### config.mk
export PLATFORM = ihp-sg13g2
export DESIGN_NAME = argmin_stream_flat
export DESIGN_NICKNAME = d
export VERILOG_FILES = /design/src/rtl/argmin_stream_pkg.sv /design/src/rtl/argmin_stream_if.sv /design/src/rtl/argmin_lane_tree.sv /design/src/rtl/argmin_stream.sv /design/src/flat_wrapper.sv
export SDC_FILE = /design/constraint.sdc
export NUM_CORES = 1
export LEC_CHECK = 0
export BUFFER_PORTS_ARGS = -buffer_cell sg13g2_buf_2
export CORE_MARGIN = 20
export CORE_UTILIZATION = 40
export DETAILED_ROUTE_END_ITERATION = 16
export GPL_ROUTABILITY_DRIVEN = 0
export PLACE_DENSITY_LB_ADDON = 0.2
export SKIP_LAST_GASP = 1
export SLEW_MARGIN = 20
export SYNTH_ARGS = -nofsm -noshare
export SYNTH_HDL_FRONTEND = slang
export SYNTH_SLANG_ARGS = --single-unit
### constraint.sdc
create_clock -name clk -period 12.85 [get_ports clk]
set_clock_uncertainty 0.2 [all_clocks]
set_input_delay 2.57 -clock clk [delete_from_list [all_inputs] [get_ports clk]]
set_output_delay 2.57 -clock clk [all_outputs]
set_load 0.05 [all_outputs]
### src/rtl/argmin_stream_pkg.sv
// argmin_stream shared package: sizing helpers and second-minimum merge.
// Imported by the lane tree and the streaming top.
package argmin_pkg;

  localparam int MAXW = 32;

  typedef logic [MAXW-1:0] wval_t;

  function automatic int clog2(input int n);
    int r;
    for (r = 0; (1 << r) < n; r++) begin
    end
    return r;
  endfunction

  function automatic int cwidth(input int n);
    return (n <= 1) ? 1 : clog2(n);
  endfunction

  function automatic int beats(input int nk, input int l);
    return nk / l;
  endfunction

  // Second-smallest of the union of two (min, second) pairs.
  function automatic wval_t min2_merge(
    input wval_t amin,
    input wval_t asec,
    input wval_t bmin,
    input wval_t bsec
  );
    wval_t hi;
    wval_t lo;
    hi = (amin > bmin) ? amin : bmin;
    lo = (asec < bsec) ? asec : bsec;
    return (hi < lo) ? hi : lo;
  endfunction

endpackage

### src/rtl/argmin_stream_if.sv
// argmin_stream handshake bundle: input beat stream and result stream.
// slave = the reducer, master = the producer/consumer side.
interface argmin_stream_if #(
  parameter int VALUE_WIDTH = 8,
  parameter int KEY_WIDTH   = 7,
  parameter int LANES       = 4
);
  logic                         in_valid;
  logic                         in_ready;
  logic [LANES*VALUE_WIDTH-1:0] in_vals;
  logic                         out_valid;
  logic                         out_ready;
  logic [VALUE_WIDTH-1:0]       out_min_val;
  logic [KEY_WIDTH-1:0]         out_min_key;
  logic [VALUE_WIDTH-1:0]       out_sec_val;

  modport slave (
    input  in_valid, in_vals, out_ready,
    output in_ready, out_valid,
    output out_min_val, out_min_key, out_sec_val
  );

  modport master (
    output in_valid, in_vals, out_ready,
    input  in_ready, out_valid,
    input  out_min_val, out_min_key, out_sec_val
  );
endinterface

### src/rtl/argmin_lane_tree.sv
// argmin_lane_tree: binary min tree over one beat with second-min tracking.
// vals_i: LANES costs; min_o/key_o (local lane)/sec_o: beat result.
module argmin_lane_tree
  import argmin_pkg::*;
#(
  parameter int VALUE_WIDTH = 8,
  parameter int LANES       = 4,
  parameter int LW          = cwidth(LANES)
) (
  input  logic [LANES*VALUE_WIDTH-1:0] vals_i,
  output logic [VALUE_WIDTH-1:0]       min_o,
  output logic [LW-1:0]                key_o,
  output logic [VALUE_WIDTH-1:0]       sec_o
);

  localparam int P = 1 << clog2(LANES);

  // Heap-ordered nodes: root at 1, leaves at P..2P-1.
  // Padding leaves are all ones, the identity for both min and second.
  logic [VALUE_WIDTH-1:0] nmin [2*P];
  logic [VALUE_WIDTH-1:0] nsec [2*P];
  logic [LW-1:0]          nkey [2*P];

  always_comb begin
    for (int n = 0; n < 2*P; n++) begin
      nmin[n] = '1;
      nsec[n] = '1;
      nkey[n] = '0;
    end
    for (int i = 0; i < LANES; i++) begin
      nmin[P+i] = vals_i[i*VALUE_WIDTH +: VALUE_WIDTH];
      nkey[P+i] = LW'(i);
    end
    for (int n = P - 1; n >= 1; n--) begin
      // Right child wins only when strictly smaller: lower lane keeps ties.
      if (nmin[2*n+1] < nmin[2*n]) begin
        nmin[n] = nmin[2*n+1];
        nkey[n] = nkey[2*n+1];
      end else begin
        nmin[n] = nmin[2*n];
        nkey[n] = nkey[2*n];
      end
      nsec[n] = VALUE_WIDTH'(min2_merge(
        wval_t'(nmin[2*n]), wval_t'(nsec[2*n]),
        wval_t'(nmin[2*n+1]), wval_t'(nsec[2*n+1])));
    end
  end

  assign min_o = nmin[1];
  assign key_o = nkey[1];
  assign sec_o = nsec[1];

endmodule

### src/rtl/argmin_stream.sv
// argmin_stream: per-pixel min cost, its disparity and second-min cost.
// clk/rst_n plain; bus (slave) carries input beats and the result.
module argmin_stream
  import argmin_pkg::*;
#(
  parameter int VALUE_WIDTH = 8,
  parameter int KEY_WIDTH   = 7,
  parameter int NUM_KEYS    = 64,
  parameter int LANES       = 4
) (
  input logic            clk,
  input logic            rst_n,
  argmin_stream_if.slave bus
);

  localparam int BEATS = beats(NUM_KEYS, LANES);
  localparam int CW    = cwidth(BEATS);
  localparam int LW    = cwidth(LANES);

  if (LANES < 1) begin : g_bad_lanes
    $error("LANES must be at least 1");
  end
  if (NUM_KEYS % LANES != 0) begin : g_bad_split
    $error("NUM_KEYS must be a multiple of LANES");
  end
  if ((1 << KEY_WIDTH) < NUM_KEYS) begin : g_bad_key
    $error("KEY_WIDTH too small for NUM_KEYS");
  end
  if (VALUE_WIDTH > MAXW) begin : g_bad_val
    $error("VALUE_WIDTH exceeds merge width");
  end

  logic [VALUE_WIDTH-1:0] b_min;
  logic [VALUE_WIDTH-1:0] b_sec;
  logic [LW-1:0]          b_lkey;
  logic [KEY_WIDTH-1:0]   b_key;

  logic [CW-1:0]          beat_cnt_q, beat_cnt_d;
  logic [VALUE_WIDTH-1:0] acc_min_q, acc_min_d;
  logic [VALUE_WIDTH-1:0] acc_sec_q, acc_sec_d;
  logic [KEY_WIDTH-1:0]   acc_key_q, acc_key_d;
  logic [VALUE_WIDTH-1:0] out_min_q, out_min_d;
  logic [VALUE_WIDTH-1:0] out_sec_q, out_sec_d;
  logic [KEY_WIDTH-1:0]   out_key_q, out_key_d;
  logic                   out_valid_q, out_valid_d;

  logic [VALUE_WIDTH-1:0] m_min;
  logic [VALUE_WIDTH-1:0] m_sec;
  logic [KEY_WIDTH-1:0]   m_key;

  logic in_ready;
  logic in_fire;
  logic out_fire;
  logic is_first;
  logic is_last;

  argmin_lane_tree #(
    .VALUE_WIDTH(VALUE_WIDTH),
    .LANES      (LANES),
    .LW         (LW)
  ) u_tree (
    .vals_i(bus.in_vals),
    .min_o (b_min),
    .key_o (b_lkey),
    .sec_o (b_sec)
  );

  assign in_ready = !out_valid_q || bus.out_ready;
  assign in_fire  = bus.in_valid && in_ready;
  assign out_fire = out_valid_q && bus.out_ready;
  assign is_first = (beat_cnt_q == '0);
  assign is_last  = (beat_cnt_q == CW'(BEATS - 1));

  assign b_key = KEY_WIDTH'(int'(beat_cnt_q) * LANES + int'(b_lkey));

  // Beat result merged into the running accumulator.
  always_comb begin
    m_min = b_min;
    m_key = b_key;
    m_sec = b_sec;
    if (!is_first) begin
      if (b_min < acc_min_q) begin
        m_min = b_min;
        m_key = b_key;
      end else begin
        m_min = acc_min_q;
        m_key = acc_key_q;
      end
      m_sec = VALUE_WIDTH'(min2_merge(
        wval_t'(acc_min_q), wval_t'(acc_sec_q),
        wval_t'(b_min), wval_t'(b_sec)));
    end
  end

  always_comb begin
    beat_cnt_d  = beat_cnt_q;
    acc_min_d   = acc_min_q;
    acc_sec_d   = acc_sec_q;
    acc_key_d   = acc_key_q;
    out_min_d   = out_min_q;
    out_sec_d   = out_sec_q;
    out_key_d   = out_key_q;
    out_valid_d = out_valid_q;
    if (out_fire) begin
      out_valid_d = 1'b0;
    end
    if (in_fire) begin
      beat_cnt_d = is_last ? '0 : beat_cnt_q + CW'(1);
      acc_min_d  = m_min;
      acc_sec_d  = m_sec;
      acc_key_d  = m_key;
      if (is_last) begin
        out_min_d   = m_min;
        out_sec_d   = m_sec;
        out_key_d   = m_key;
        out_valid_d = 1'b1;
      end
    end
  end

  always_ff @(posedge clk or negedge rst_n) begin
    if (!rst_n) begin
      beat_cnt_q  <= '0;
      acc_min_q   <= '0;
      acc_sec_q   <= '0;
      acc_key_q   <= '0;
      out_min_q   <= '0;
      out_sec_q   <= '0;
      out_key_q   <= '0;
      out_valid_q <= 1'b0;
    end else begin
      beat_cnt_q  <= beat_cnt_d;
      acc_min_q   <= acc_min_d;
      acc_sec_q   <= acc_sec_d;
      acc_key_q   <= acc_key_d;
      out_min_q   <= out_min_d;
      out_sec_q   <= out_sec_d;
      out_key_q   <= out_key_d;
      out_valid_q <= out_valid_d;
    end
  end

  assign bus.in_ready    = in_ready;
  assign bus.out_valid   = out_valid_q;
  assign bus.out_min_val = out_min_q;
  assign bus.out_min_key = out_key_q;
  assign bus.out_sec_val = out_sec_q;

endmodule
### src/flat_wrapper.sv
// flat-port wrapper written by rule: the top's interface ports become plain ports
module argmin_stream_flat import argmin_pkg::*;
#(
  parameter int VALUE_WIDTH = 8,
  parameter int KEY_WIDTH   = 7,
  parameter int NUM_KEYS    = 64,
  parameter int LANES       = 4
)
  (clk, rst_n, bus_in_valid, bus_in_vals, bus_out_ready, bus_in_ready, bus_out_valid, bus_out_min_val, bus_out_min_key, bus_out_sec_val);
  argmin_stream_if #(.VALUE_WIDTH(VALUE_WIDTH), .KEY_WIDTH(KEY_WIDTH), .LANES(LANES)) bus_i ();
  input logic clk;
  input logic rst_n;
  input wire logic [$bits(bus_i.in_valid)-1:0] bus_in_valid;
  input wire logic [$bits(bus_i.in_vals)-1:0] bus_in_vals;
  input wire logic [$bits(bus_i.out_ready)-1:0] bus_out_ready;
  output wire logic [$bits(bus_i.in_ready)-1:0] bus_in_ready;
  output wire logic [$bits(bus_i.out_valid)-1:0] bus_out_valid;
  output wire logic [$bits(bus_i.out_min_val)-1:0] bus_out_min_val;
  output wire logic [$bits(bus_i.out_min_key)-1:0] bus_out_min_key;
  output wire logic [$bits(bus_i.out_sec_val)-1:0] bus_out_sec_val;
  assign bus_i.in_valid = bus_in_valid;
  assign bus_i.in_vals = bus_in_vals;
  assign bus_i.out_ready = bus_out_ready;
  assign bus_in_ready = bus_i.in_ready;
  assign bus_out_valid = bus_i.out_valid;
  assign bus_out_min_val = bus_i.out_min_val;
  assign bus_out_min_key = bus_i.out_min_key;
  assign bus_out_sec_val = bus_i.out_sec_val;
  argmin_stream #(.VALUE_WIDTH(VALUE_WIDTH), .KEY_WIDTH(KEY_WIDTH), .NUM_KEYS(NUM_KEYS), .LANES(LANES)) u_core (.clk(clk), .rst_n(rst_n), .bus(bus_i));
endmodule
==> results of run 1 <==
flip-flops by register name, summed over array words and instances, names as in the netlist:
name and cells:
u_core.beat_cnt_q 4, u_core.bus.out_min_val 8, u_core.bus.out_valid 1, u_core.acc_sec_q 8, u_core.acc_min_q 8, u_core.bus.out_sec_val 8, u_core.acc_key_q 7, u_core.bus.out_min_key 7
kinds of logic (layout without fill, tap and decap cells):
logic type | count (synthesis) | in the layout | share of synthesized area [%]
DFF | 51 | 51 | 25.0
muxes | 64 | 64 | 11.9
buffers and inverters | 127 | 173 | 11.4
and+or+nand+nor | 280 | 280 | 25.2
xor gates and xnor gates | 18 | 18 | 2.61
AOI/OAI and AO/OA | 223 | 223 | 23.9
area by class of cell:
class	instances	share of cell area, %
Sequential cell	51	24.4
Clock inverter	5	0.265
Multi-Input combinational cell	585	62.1
Clock buffer	9	2.07
Inverter	66	3.54
Timing Repair Buffer	93	7.65
power groups by stage:
| stage | combinational, uW | clock (uW) | sequential, uW |
|---|---|---|---|
| detailed placement | 587 | 0 | 348 |
| global placement | 576 | 0 | 347 |
| finish | 597 | 92.1 | 346 |
| global route | 655 | 98.8 | 353 |
| floorplan | 431 | 0 | 380 |
| CTS | 591 | 94.2 | 346 |
Yosys cell counts (6+ instances only):
| cell | instances | area share [%] |
|---|---|---|
| buf_1 | 29 | 2.1 |
| buf_8 | 13 | 3.1 |
| a21o_1 | 35 | 4.4 |
| a221oi_1 | 33 | 4.8 |
| inv_1 | 64 | 3.5 |
| xnor2_1 | 17 | 2.5 |
| nor4_1 | 9 | 0.98 |
| nand3_1 | 25 | 2.3 |
| or3_1 | 6 | 0.76 |
| and2_1 | 20 | 1.8 |
| buf_2 | 9 | 0.82 |
| a21oi_1 | 56 | 5.1 |
| o21ai_1 | 75 | 6.8 |
| nor3_1 | 17 | 1.5 |
| buf_4 | 9 | 1.3 |
| nand3b_1 | 7 | 0.89 |
| nand4_1 | 7 | 0.76 |
| mux2_2 | 6 | 1.2 |
| mux2_1 | 57 | 10 |
| dfrbpq_1 | 51 | 25 |
| nand2_1 | 65 | 4.7 |
| or2_1 | 11 | 1.0 |
| a22oi_1 | 19 | 2.1 |
| and3_1 | 7 | 0.89 |
| nor2_1 | 63 | 4.6 |
| nor2b_1 | 6 | 0.54 |
| nand2b_1 | 17 | 1.5 |
metal layers:
layer	global-route usage (%)	wire (um)
Metal3	12.8	10400
Metal2	18.3	11100
Metal4	0.240	871
Metal5	0	24
layout by cell type, fill, tap and decap left out, drive strengths merged, types with 7 or more instances in the layout:
master,count
inv,71
nor3,18
and2,20
or2,11
a21o,36
buf,102
a22oi,19
nor2,64
nand2b,17
xnor2,17
nand3b,7
mux2,63
nand2,70
a21oi,60
and3,7
dfrbpq,51
nor2b,9
o21ai,75
nand4,7
a221oi,33
nor4,13
nand3,25
path summary, 6_finish.rpt:
| check | startpoint | endpoint | slack, ps | cells past startpoint |
|---|---|---|---|---|
| max | bus_in_vals[16] | u_core.acc_sec_q[2] | 4530 | 27 |
| min | u_core.acc_key_q[6] | u_core.acc_key_q[6] | 80 | 2 |
| max reg2reg | u_core.acc_min_q[2] | u_core.acc_sec_q[3] | 9870 | 15 |
| min reg2reg | u_core.acc_key_q[6] | u_core.acc_key_q[6] | 80 | 2 |
| max in group asynchronous | rst_n | u_core.bus.out_min_val[0] | 9310 | 4 |
| min in group asynchronous | rst_n | u_core.bus.out_valid | 2390 | 1 |
worst max-delay path: stages:
cell and delay (ps):
buf_2 70, nor2b_2 110, a221oi_1 80, a221oi_1 380
o21ai_1 390, buf_1 240, o21ai_1 300, o21ai_1 160
a221oi_1 420, buf_1 260, buf_1 230, mux2_1 200
nand3_1 120, and3_1 120, a221oi_1 350, nand3_1 250
nand2_1 110, a221oi_1 90, a221oi_1 250, a21o_1 240
a221oi_1 150, nor3_1 200, o21ai_1 170, o21ai_1 230
a21o_1 170, nand3_1 120, a221oi_1 160
metrics by stage:
step                worst slack [ps]  utilization [%]  cells  hold slack [ps]  total power (uW)
floorplan                       5980                -    763             54.0               812
global placement                4660             40.9    795             67.9               923
detailed placement              4420             40.9    795             68.8               935
CTS                             4600             41.9    809             78.1              1030
global route                    4050             41.9    809             88.8              1110
finish                          4530             41.9    809             75.4              1030
==> out/qor.yml, run 1 <==
run_status:
  status: "completed"
cts:
  clockBufferDepth: 2
  postCtsSetupBuffers: 0
  cts-buffers-inserted: 9
  clock_sinks: 51
  clk_pin_slew_ps: 30
  root_buffer: "buf_8"
  cts_htree_levels: 3
  clock_latency_ps: 180
  cts_tree: "done"
  ctsResizeCount: 0
  holdBufCountCts: 0
hold_path:
  hold_class: "reg -> reg"
placement:
  hpwl_um: 18900
  placed_area_mm2: 0.0100
  numPortBuffers: 60
sta:
  slew_headroom_pct: 75.9
  rsz0062_at_grt: "no"
  timing.setup.tns_ps: 0
  fmax_ghz: 0.120
  hold_viol_final: 0
  post-route-period-util_pct: 64.8
  fin_crit_ps: 8320
  tightest_slew_ps: 605
  drv_fanout: 0
  report.final.slew_viol_count: 0
  finalSetupViolCount: 0
grt:
  grt_pass1_vias: 5713
  overflow: 0
  antenna_found_initial: 0
  grt_usage_pct: 7.69
  grt_max_degree: 9
  grt_pass1_wl_um: 36100
routing:
  drt-wirelength-per-cell_um: 27.6
  vias_per_cell: 6.84
  routed_wl_um: 22400
  first_pass_iters: 4
  vias: 5530
  drc: 0
  drtIter0Drc: 287
  drtAntennaViolNets: 0
logic_synthesis:
  yosys.cell_types.count: 40
  synthFlopType: "dfrbpq_1"
  synth-seq-area-share_pct: 25.0
  avgSynthCellArea_um2: 13.1
  syn_nets: 799
  synthesis.area_mm2: 0.0100
  ys_ff_latch: 51
  syn_inst: 763
  yosys_warnings: 1
power_and_ir_drop:
  power_frac_seq_pct: 33.4
  leakage_uw: 0.929
  ir_worst_vdd_v: 0.00232
  power.internal_uw: 591
  p_clk_share_pct: 8.9
  power.density_mw_per_mm2: 101
  p_comb_share_pct: 57.7
  p_sw_uw: 442
  switching_share_pct: 42.8
flow_run:
  cap_viol_max_count: 0
floorplanning:
  start_util_pct: 40.9
  nWellTaps: 0
  die_h_um: 198
  pin_count: 61
  rows: 41
  core_area_mm2: 0.0245
  dieWidth_um: 198
  die_area_mm2: 0.0393
finish:
  layout-drive-gt1-share_pct: 11.9
  nFillCells: 1564
  layout-area-overhead-vs-synth_pct: 2.49
  nets: 842
  multi_input_area_mm2: 0.00637
  antenna_cells: 0
  regArea_mm2: 0.00250
  postLayoutCellArea_mm2: 0.0103
setup_path:
  crit_arrival_ps: 8160
  critPathKind: "in -> reg"
  required_ps: 12680
  start_kind: "primary input"
  endpoint_kind: "flop"
  path_max_fanout: 8
Power figures use the tool's default switching activity.
==> run 2, diff against run 1 <==
ABC_AREA = 1   (was unset)
clock period = 6.95 ns   (was 12.85 ns; I/O delays follow)
==> run 2 against run 1 <==
Effect of this change: clock power up 86%; worst setup slack worse by 3900 ps; cell count increased by 3.3%; non-clock buffer count up 8; combinational power up 60%.
==> out/qor.yml, run 2 <==
run_status:
  status: "completed"
routing:
  drtAntennaViolNets: 0  # unchanged
  vias_per_cell: 5.77  # -16%
  routed_wl_um: 17800  # -20%
  wl_metal2_um: 8980  # -19%
  metal3_wirelength_um: 8480  # -18%
  drc: 0  # unchanged
  drt-wirelength-per-cell_um: 21.3  # -23%
  vias: 4822  # -13%
  metal4_length_um: 344  # -61%
  drtIter0Drc: 220  # -23%
  first_pass_iters: 4  # unchanged
finish:
  nFillCells: 1336  # -15%
  nets: 869  # +3.2%
  antenna_cells: 0  # unchanged
  final_cell_mix: "nand2_1, inv_1, nand2_2"
  layout-area-overhead-vs-synth_pct: 7.92
  layout_commonest_cell: "nand2_1"
  layout-drive-gt1-share_pct: 19.5  # +7.6 points
floorplanning:
  rows: 37  # -9.8%
  dieWidth_um: 186  # -6.2%
  start_util_pct: 41.8  # +0.91 points
  die_h_um: 186  # -6.2%
  core_area_mm2: 0.0203  # -17%
  nWellTaps: 0  # unchanged
  pin_count: 61  # unchanged
  die_area_mm2: 0.0345  # -12%
cts:
  cts_htree_levels: 3  # unchanged
  root_buffer: "buf_8"
  cts_tree: "done"
  cts-buffers-inserted: 9  # unchanged
  postCtsSetupBuffers: 0  # unchanged
  clock_latency_ps: 170  # about the same
  clockBufferDepth: 2  # unchanged
  clock_sinks: 51  # unchanged
  holdBufCountCts: 0  # unchanged
  ctsResizeCount: 0  # unchanged
  clk_pin_slew_ps: 30  # about the same
power_and_ir_drop:
  p_comb_share_pct: 54.7  # -3.0 points
  leakage_uw: 0.727  # -22%
  ir_worst_vdd_v: 0.00304  # +31%
  p_clk_share_pct: 9.8  # +0.9 points
  power_frac_seq_pct: 35.6  # +2.2 points
  switching_share_pct: 43.1  # +0.38 points
  p_sw_uw: 754  # +70%
  power.internal_uw: 993  # +68%
  power.density_mw_per_mm2: 191  # +89%
grt:
  grt_max_degree: 9  # unchanged
  overflow: 0  # unchanged
  grt_usage_pct: 7.17  # -0.52 points
  antenna_found_initial: 0  # unchanged
  grt_pass1_vias: 4825  # -16%
  grt_pass1_wl_um: 29100  # -19%
setup_path:
  required_ps: 6810  # -5870 ps
  start_kind: "primary input"
  critPathKind: "in -> reg"
  crit_arrival_ps: 6170  # -1990 ps
  cpMostUsedCell: "nand2_2"
  critical_path.max_stage_delay_ps: 210  # -210 ps
  endpoint_kind: "flop"
  path_max_fanout: 8  # unchanged
  crit_slowest_cell: "nand3_1"
sta:
  timing.setup.tns_ps: 0  # unchanged
  fin_crit_ps: 6310
  rsz0062_at_grt: "no"
  hold_viol_final: 0  # unchanged
  drv_fanout: 0  # unchanged
  slew_headroom_pct: 86.9  # +11 points
  holdWs_ps: 77.3  # +1.87 ps
  fmax_ghz: 0.158
  post-route-period-util_pct: 90.8
  report.final.slew_viol_count: 0  # unchanged
  finalSetupViolCount: 0  # unchanged
  fin_ws_ps: 640  # -3890 ps
  tightest_slew_ps: 327  # -278 ps
placement:
  hpwl_um: 15000  # -21%
  dp_slack_ps: 510  # -3910 ps
  numPortBuffers: 60  # unchanged
logic_synthesis:
  synth_top_area_cell: "dfrbpq_1"
  synth_top_cell_area_share_pct: 29.4  # +4.4 points
  yosysMostFrequentCell: "nand2_1"
  synth_commonest_cells: "nand2_1, inv_1, nand2_2, nand3_1, o21ai_1"
  synthesis.area_mm2: 0.00850  # -15%
  synthFlopType: "dfrbpq_1"
  synth-seq-area-share_pct: 29.4  # +4.4 points
  synthTopCellsByArea: "dfrbpq_1, nand2_1, nand2_2"
  yosys.cell_types.count: 30  # -25%
  ys_ff_latch: 51  # unchanged
  syn_inst: 750  # -1.7%
  yosys_warnings: 1  # unchanged
  avgSynthCellArea_um2: 11.3  # -14%
  syn_nets: 786  # -1.6%
flow_run:
  cap_viol_max_count: 0  # unchanged
hold_path:
  hold_class: "reg -> reg"
==> run 2: changes by cell type after synthesis, sizes merged, moves of 10 or more <==
cell    previous run  this run
o21ai             75        65
xnor2             17         5
a21o              36         2
nor4              13         1
mux2              63         5
and2              20         1
inv               66       102
nand2             70       273
buf               61        29
nor3              18         2
nand3             25        69
a21oi             60        32
a221oi            33         0
==> run 2: area by class of cell <==
| class | instances | area (um2) | share of cell area, % |
|---|---|---|---|
| multi-input cells | 568 | 5030 | 54.8 |
| clock buffers | 9 | 212 | 2.31 |
| inverters | 102 | 561 | 6.11 |
| clock inverters | 5 | 27.2 | 0.297 |
| flip-flops and latches | 51 | 2500 | 27.2 |
| repair buffers | 101 | 844 | 9.20 |
==> run 2: final timing paths <==
check | startpoint | cells after the start | slack (ps) | to
worst max-delay path | bus_in_vals[7] | 62 | 640 | u_core.bus.out_sec_val[1]
worst min-delay path | u_core.acc_key_q[6] | 2 | 80 | u_core.acc_key_q[6]
worst max register to register | u_core.acc_min_q[0] | 28 | 4480 | u_core.bus.out_sec_val[1]
worst min register to register | u_core.acc_key_q[6] | 2 | 80 | u_core.acc_key_q[6]
max in group asynchronous | rst_n | 4 | 4540 | u_core.bus.out_min_key[2]
min in group asynchronous | rst_n | 1 | 1240 | u_core.bus.out_sec_val[3]
==> run 2: kinds of logic after synthesis <==
family | synth area share [%]
AND/OR/NAND/NOR | 43.1
buffers and inverters | 11.4
AO/OA/AOI/OAI | 13.8
flip-flops | 29.4
XOR/XNOR | 1.20
multiplexers | 1.07
==> run 2: critical path, delay by kind of cell <==
family / cells / cell delay, ps
compound gates: 1 / 110
buf+inv: 7 / 910
simple gates: 54 / 3770
==> run 2: routing by layer <==
layer	track usage [%]	part of all wire, %	up-vias
Metal5	0	0	-
Metal4	0.0394	1.9	0
Metal3	12.2	48	75
Metal2	16.9	50	2167
Metal1	-	-	2580
==> run 2: per-stage QoR <==
stage	utilization [%]	cell area (um2)	power, uW	std cells
after detailed placement	43.9	8930	1580	822
after floorplan	-	8500	1380	750
after global routing	45.1	9170	1880	836
final	45.1	9170	1750	836
after global placement	43.9	8930	1570	822
after CTS	45.1	9170	1750	836
==> run 2: power by group through the flow <==
stage / registers, uW / clock network (uW) / logic [uW]
CTS: 624 / 174 / 954
global route: 632 / 185 / 1070
finish: 622 / 171 / 955
detailed placement: 626 / 0 / 951
global placement: 625 / 0 / 943
floorplan: 698 / 0 / 680
==> run 3, diff against run 2 <==
BUFFER_PORTS_ARGS = unset   (was -buffer_cell sg13g2_buf_2)
CORE_UTILIZATION = 59   (was 40)
DONT_BUFFER_PORTS = 1   (was unset)
==> run 3 against run 2 <==
Effect of this change: total power is 5.5% lower; sequential share of layout area grew 2.2 points; core utilization is 16 points higher; critical endpoint is now u_core.bus.out_sec_val[3].
==> out/qor.yml, run 3 (same netlist as run 2, synthesis figures left out) <==
grt:
  gr-usage-metal4_pct: 0  # -0.039 points
  grt_busiest_layer: "Metal2"
  grt_max_degree: 52  # +43
  grt_pass1_wl_um: 27000  # -7.1%
  grt_usage_pct: 8.89  # +1.7 points
  overflow: 0  # unchanged
  metal2_usage_pct: 22.5  # +5.6 points
  use_metal3_pct: 14.1  # +1.8 points
  grt_pass1_vias: 4408  # -8.6%
  antenna_found_initial: 0  # unchanged
sta:
  finalSetupViolCount: 0  # unchanged
  post-route-period-util_pct: 91.8  # +0.98 points
  fin_crit_ps: 6380  # +68.3 ps
  fmax_ghz: 0.157  # -1.1%
  hold_viol_final: 0  # unchanged
  slew_headroom_pct: 83.0  # -3.9 points
  timing.setup.tns_ps: 0  # unchanged
  drv_fanout: 0  # unchanged
  report.final.slew_viol_count: 0  # unchanged
  fin_ws_ps: 571  # -68.3 ps
  tightest_slew_ps: 426  # +98.2 ps
  rsz0062_at_grt: "no"
routing:
  drt-wirelength-per-cell_um: 21.9  # +2.6%
  vias: 4556  # -5.5%
  drtIter0Drc: 265  # +20%
  drtAntennaViolNets: 0  # unchanged
  routed_wl_um: 16800  # -5.7%
  first_pass_iters: 5  # +1
  drc: 0  # unchanged
  vias_per_cell: 5.93  # +2.8%
cts:
  holdBufCountCts: 0  # unchanged
  clockBufferDepth: 2  # unchanged
  ctsResizeCount: 0  # unchanged
  clock_latency_ps: 230  # +60 ps
  cts_tree: "done"
  root_buffer: "buf_4"
  clock_sinks: 51  # unchanged
  cts-buffers-inserted: 9  # unchanged
  cts_htree_levels: 3  # unchanged
  postCtsSetupBuffers: 0  # unchanged
  clk_pin_slew_ps: 50  # +20 ps
placement:
  hpwl_um: 14000  # -6.4%
  numPortBuffers: 0  # -100%
  dp_slack_ps: 409  # -100 ps
  dp_cells: 754  # -8.3%
setup_path:
  critical_path.max_stage_delay_ps: 210  # about the same
  path_max_fanout: 8  # unchanged
  reg2reg_depth: 13  # -54%
  crit_slowest_cell: "nand3_1"
  start_kind: "primary input"
  required_ps: 6870  # +60 ps
  critPathLaunch: "bus_in_vals[7]"
  critPathKind: "in -> reg"
  cpMostUsedCell: "nand2_2"
  crit_arrival_ps: 6300  # +130 ps
  endpoint_kind: "flop"
  r2r-start: "u_core.bus.out_valid"
power_and_ir_drop:
  leakage_uw: 0.373  # -49%
  power.density_mw_per_mm2: 194  # +2.1%
  ir_worst_vdd_v: 0.00398  # +31%
finish:
  final_core_util_pct: 60.6  # +16 points
  nets: 801  # -7.8%
  layout-area-overhead-vs-synth_pct: -0.149
  layout-drive-gt1-share_pct: 13.3  # -6.2 points
  antenna_cells: 0  # unchanged
  layout_commonest_cell: "nand2_1"
  final_cell_mix: "nand2_1, inv_1, nand2_2"
  nFillCells: 828  # -38%
  final_cells: 768  # -8.1%
floorplanning:
  start_util_pct: 60.7  # +19 points
  die_h_um: 160  # -14%
  dieWidth_um: 160  # -14%
  pin_count: 61  # unchanged
  die_area_mm2: 0.0256  # -26%
  rows: 31  # -16%
  nWellTaps: 0  # unchanged
  core_area_mm2: 0.0140  # -31%
hold_path:
  hold_depth: 2  # unchanged
  hold_class: "reg -> reg"
  hold_start: "u_core.acc_key_q[6]"
flow_run:
  cap_viol_max_count: 0  # unchanged
run_status:
  status: "completed"
## run 3: changes by cell type in the layout (fill, tap and decap cells not counted), sizes merged
cell  change
buf      -68
## run 3: layout make-up
cell class | count | area (um2) | area share (%)
inverter | 102 | 561 | 6.61
timing repair buffer | 33 | 240 | 2.82
clock inverter | 5 | 27.2 | 0.321
sequential | 51 | 2500 | 29.4
clock buffer | 9 | 131 | 1.54
multi-input combinational | 568 | 5030 | 59.3
## run 3: worst paths after layout
| kind | end | slack [ps] |
|---|---|---|
| max | u_core.bus.out_sec_val[3] | 570 |
| min | u_core.acc_key_q[6] | 90 |
| max reg2reg | u_core.bus.out_min_key[0] | 4160 |
| min reg2reg | u_core.acc_key_q[6] | 90 |
| max in group asynchronous | u_core.bus.out_sec_val[4] | 5460 |
| min in group asynchronous | u_core.acc_key_q[6] | 1050 |
## run 3: critical path, delay by kind of cell
family	cells	cell delay (ps)
buffers and inverters	6	920
and+or+nand+nor	52	3870
AOI/OAI and AO/OA	1	100
## run 3: per-stage QoR
stage                     total power [uW]  hold WS, ps  area (um2)
after floorplan                       1380         54.0        8500
after global placement                1510         63.5        8330
after detailed placement              1530         71.1        8330
after CTS                             1650         86.3        8490
after global routing                  1770          115        8490
final                                 1650         86.3        8490
## run 3: layer usage
metal / vias up / wire, um / part of all wire [%]
Metal3: 114 / 7490 / 45
Metal2: 1997 / 8790 / 52
Metal4: 0 / 495 / 2.9
Metal1: 2445 / - / -
Metal5: - / 0 / 0
## run 3: power breakdown
part           total (uW)  switching [uW]  internal, uW
logic                 823             534           290
clock network         114            63.5          49.9
registers             713             145           569
total                1650             742           909
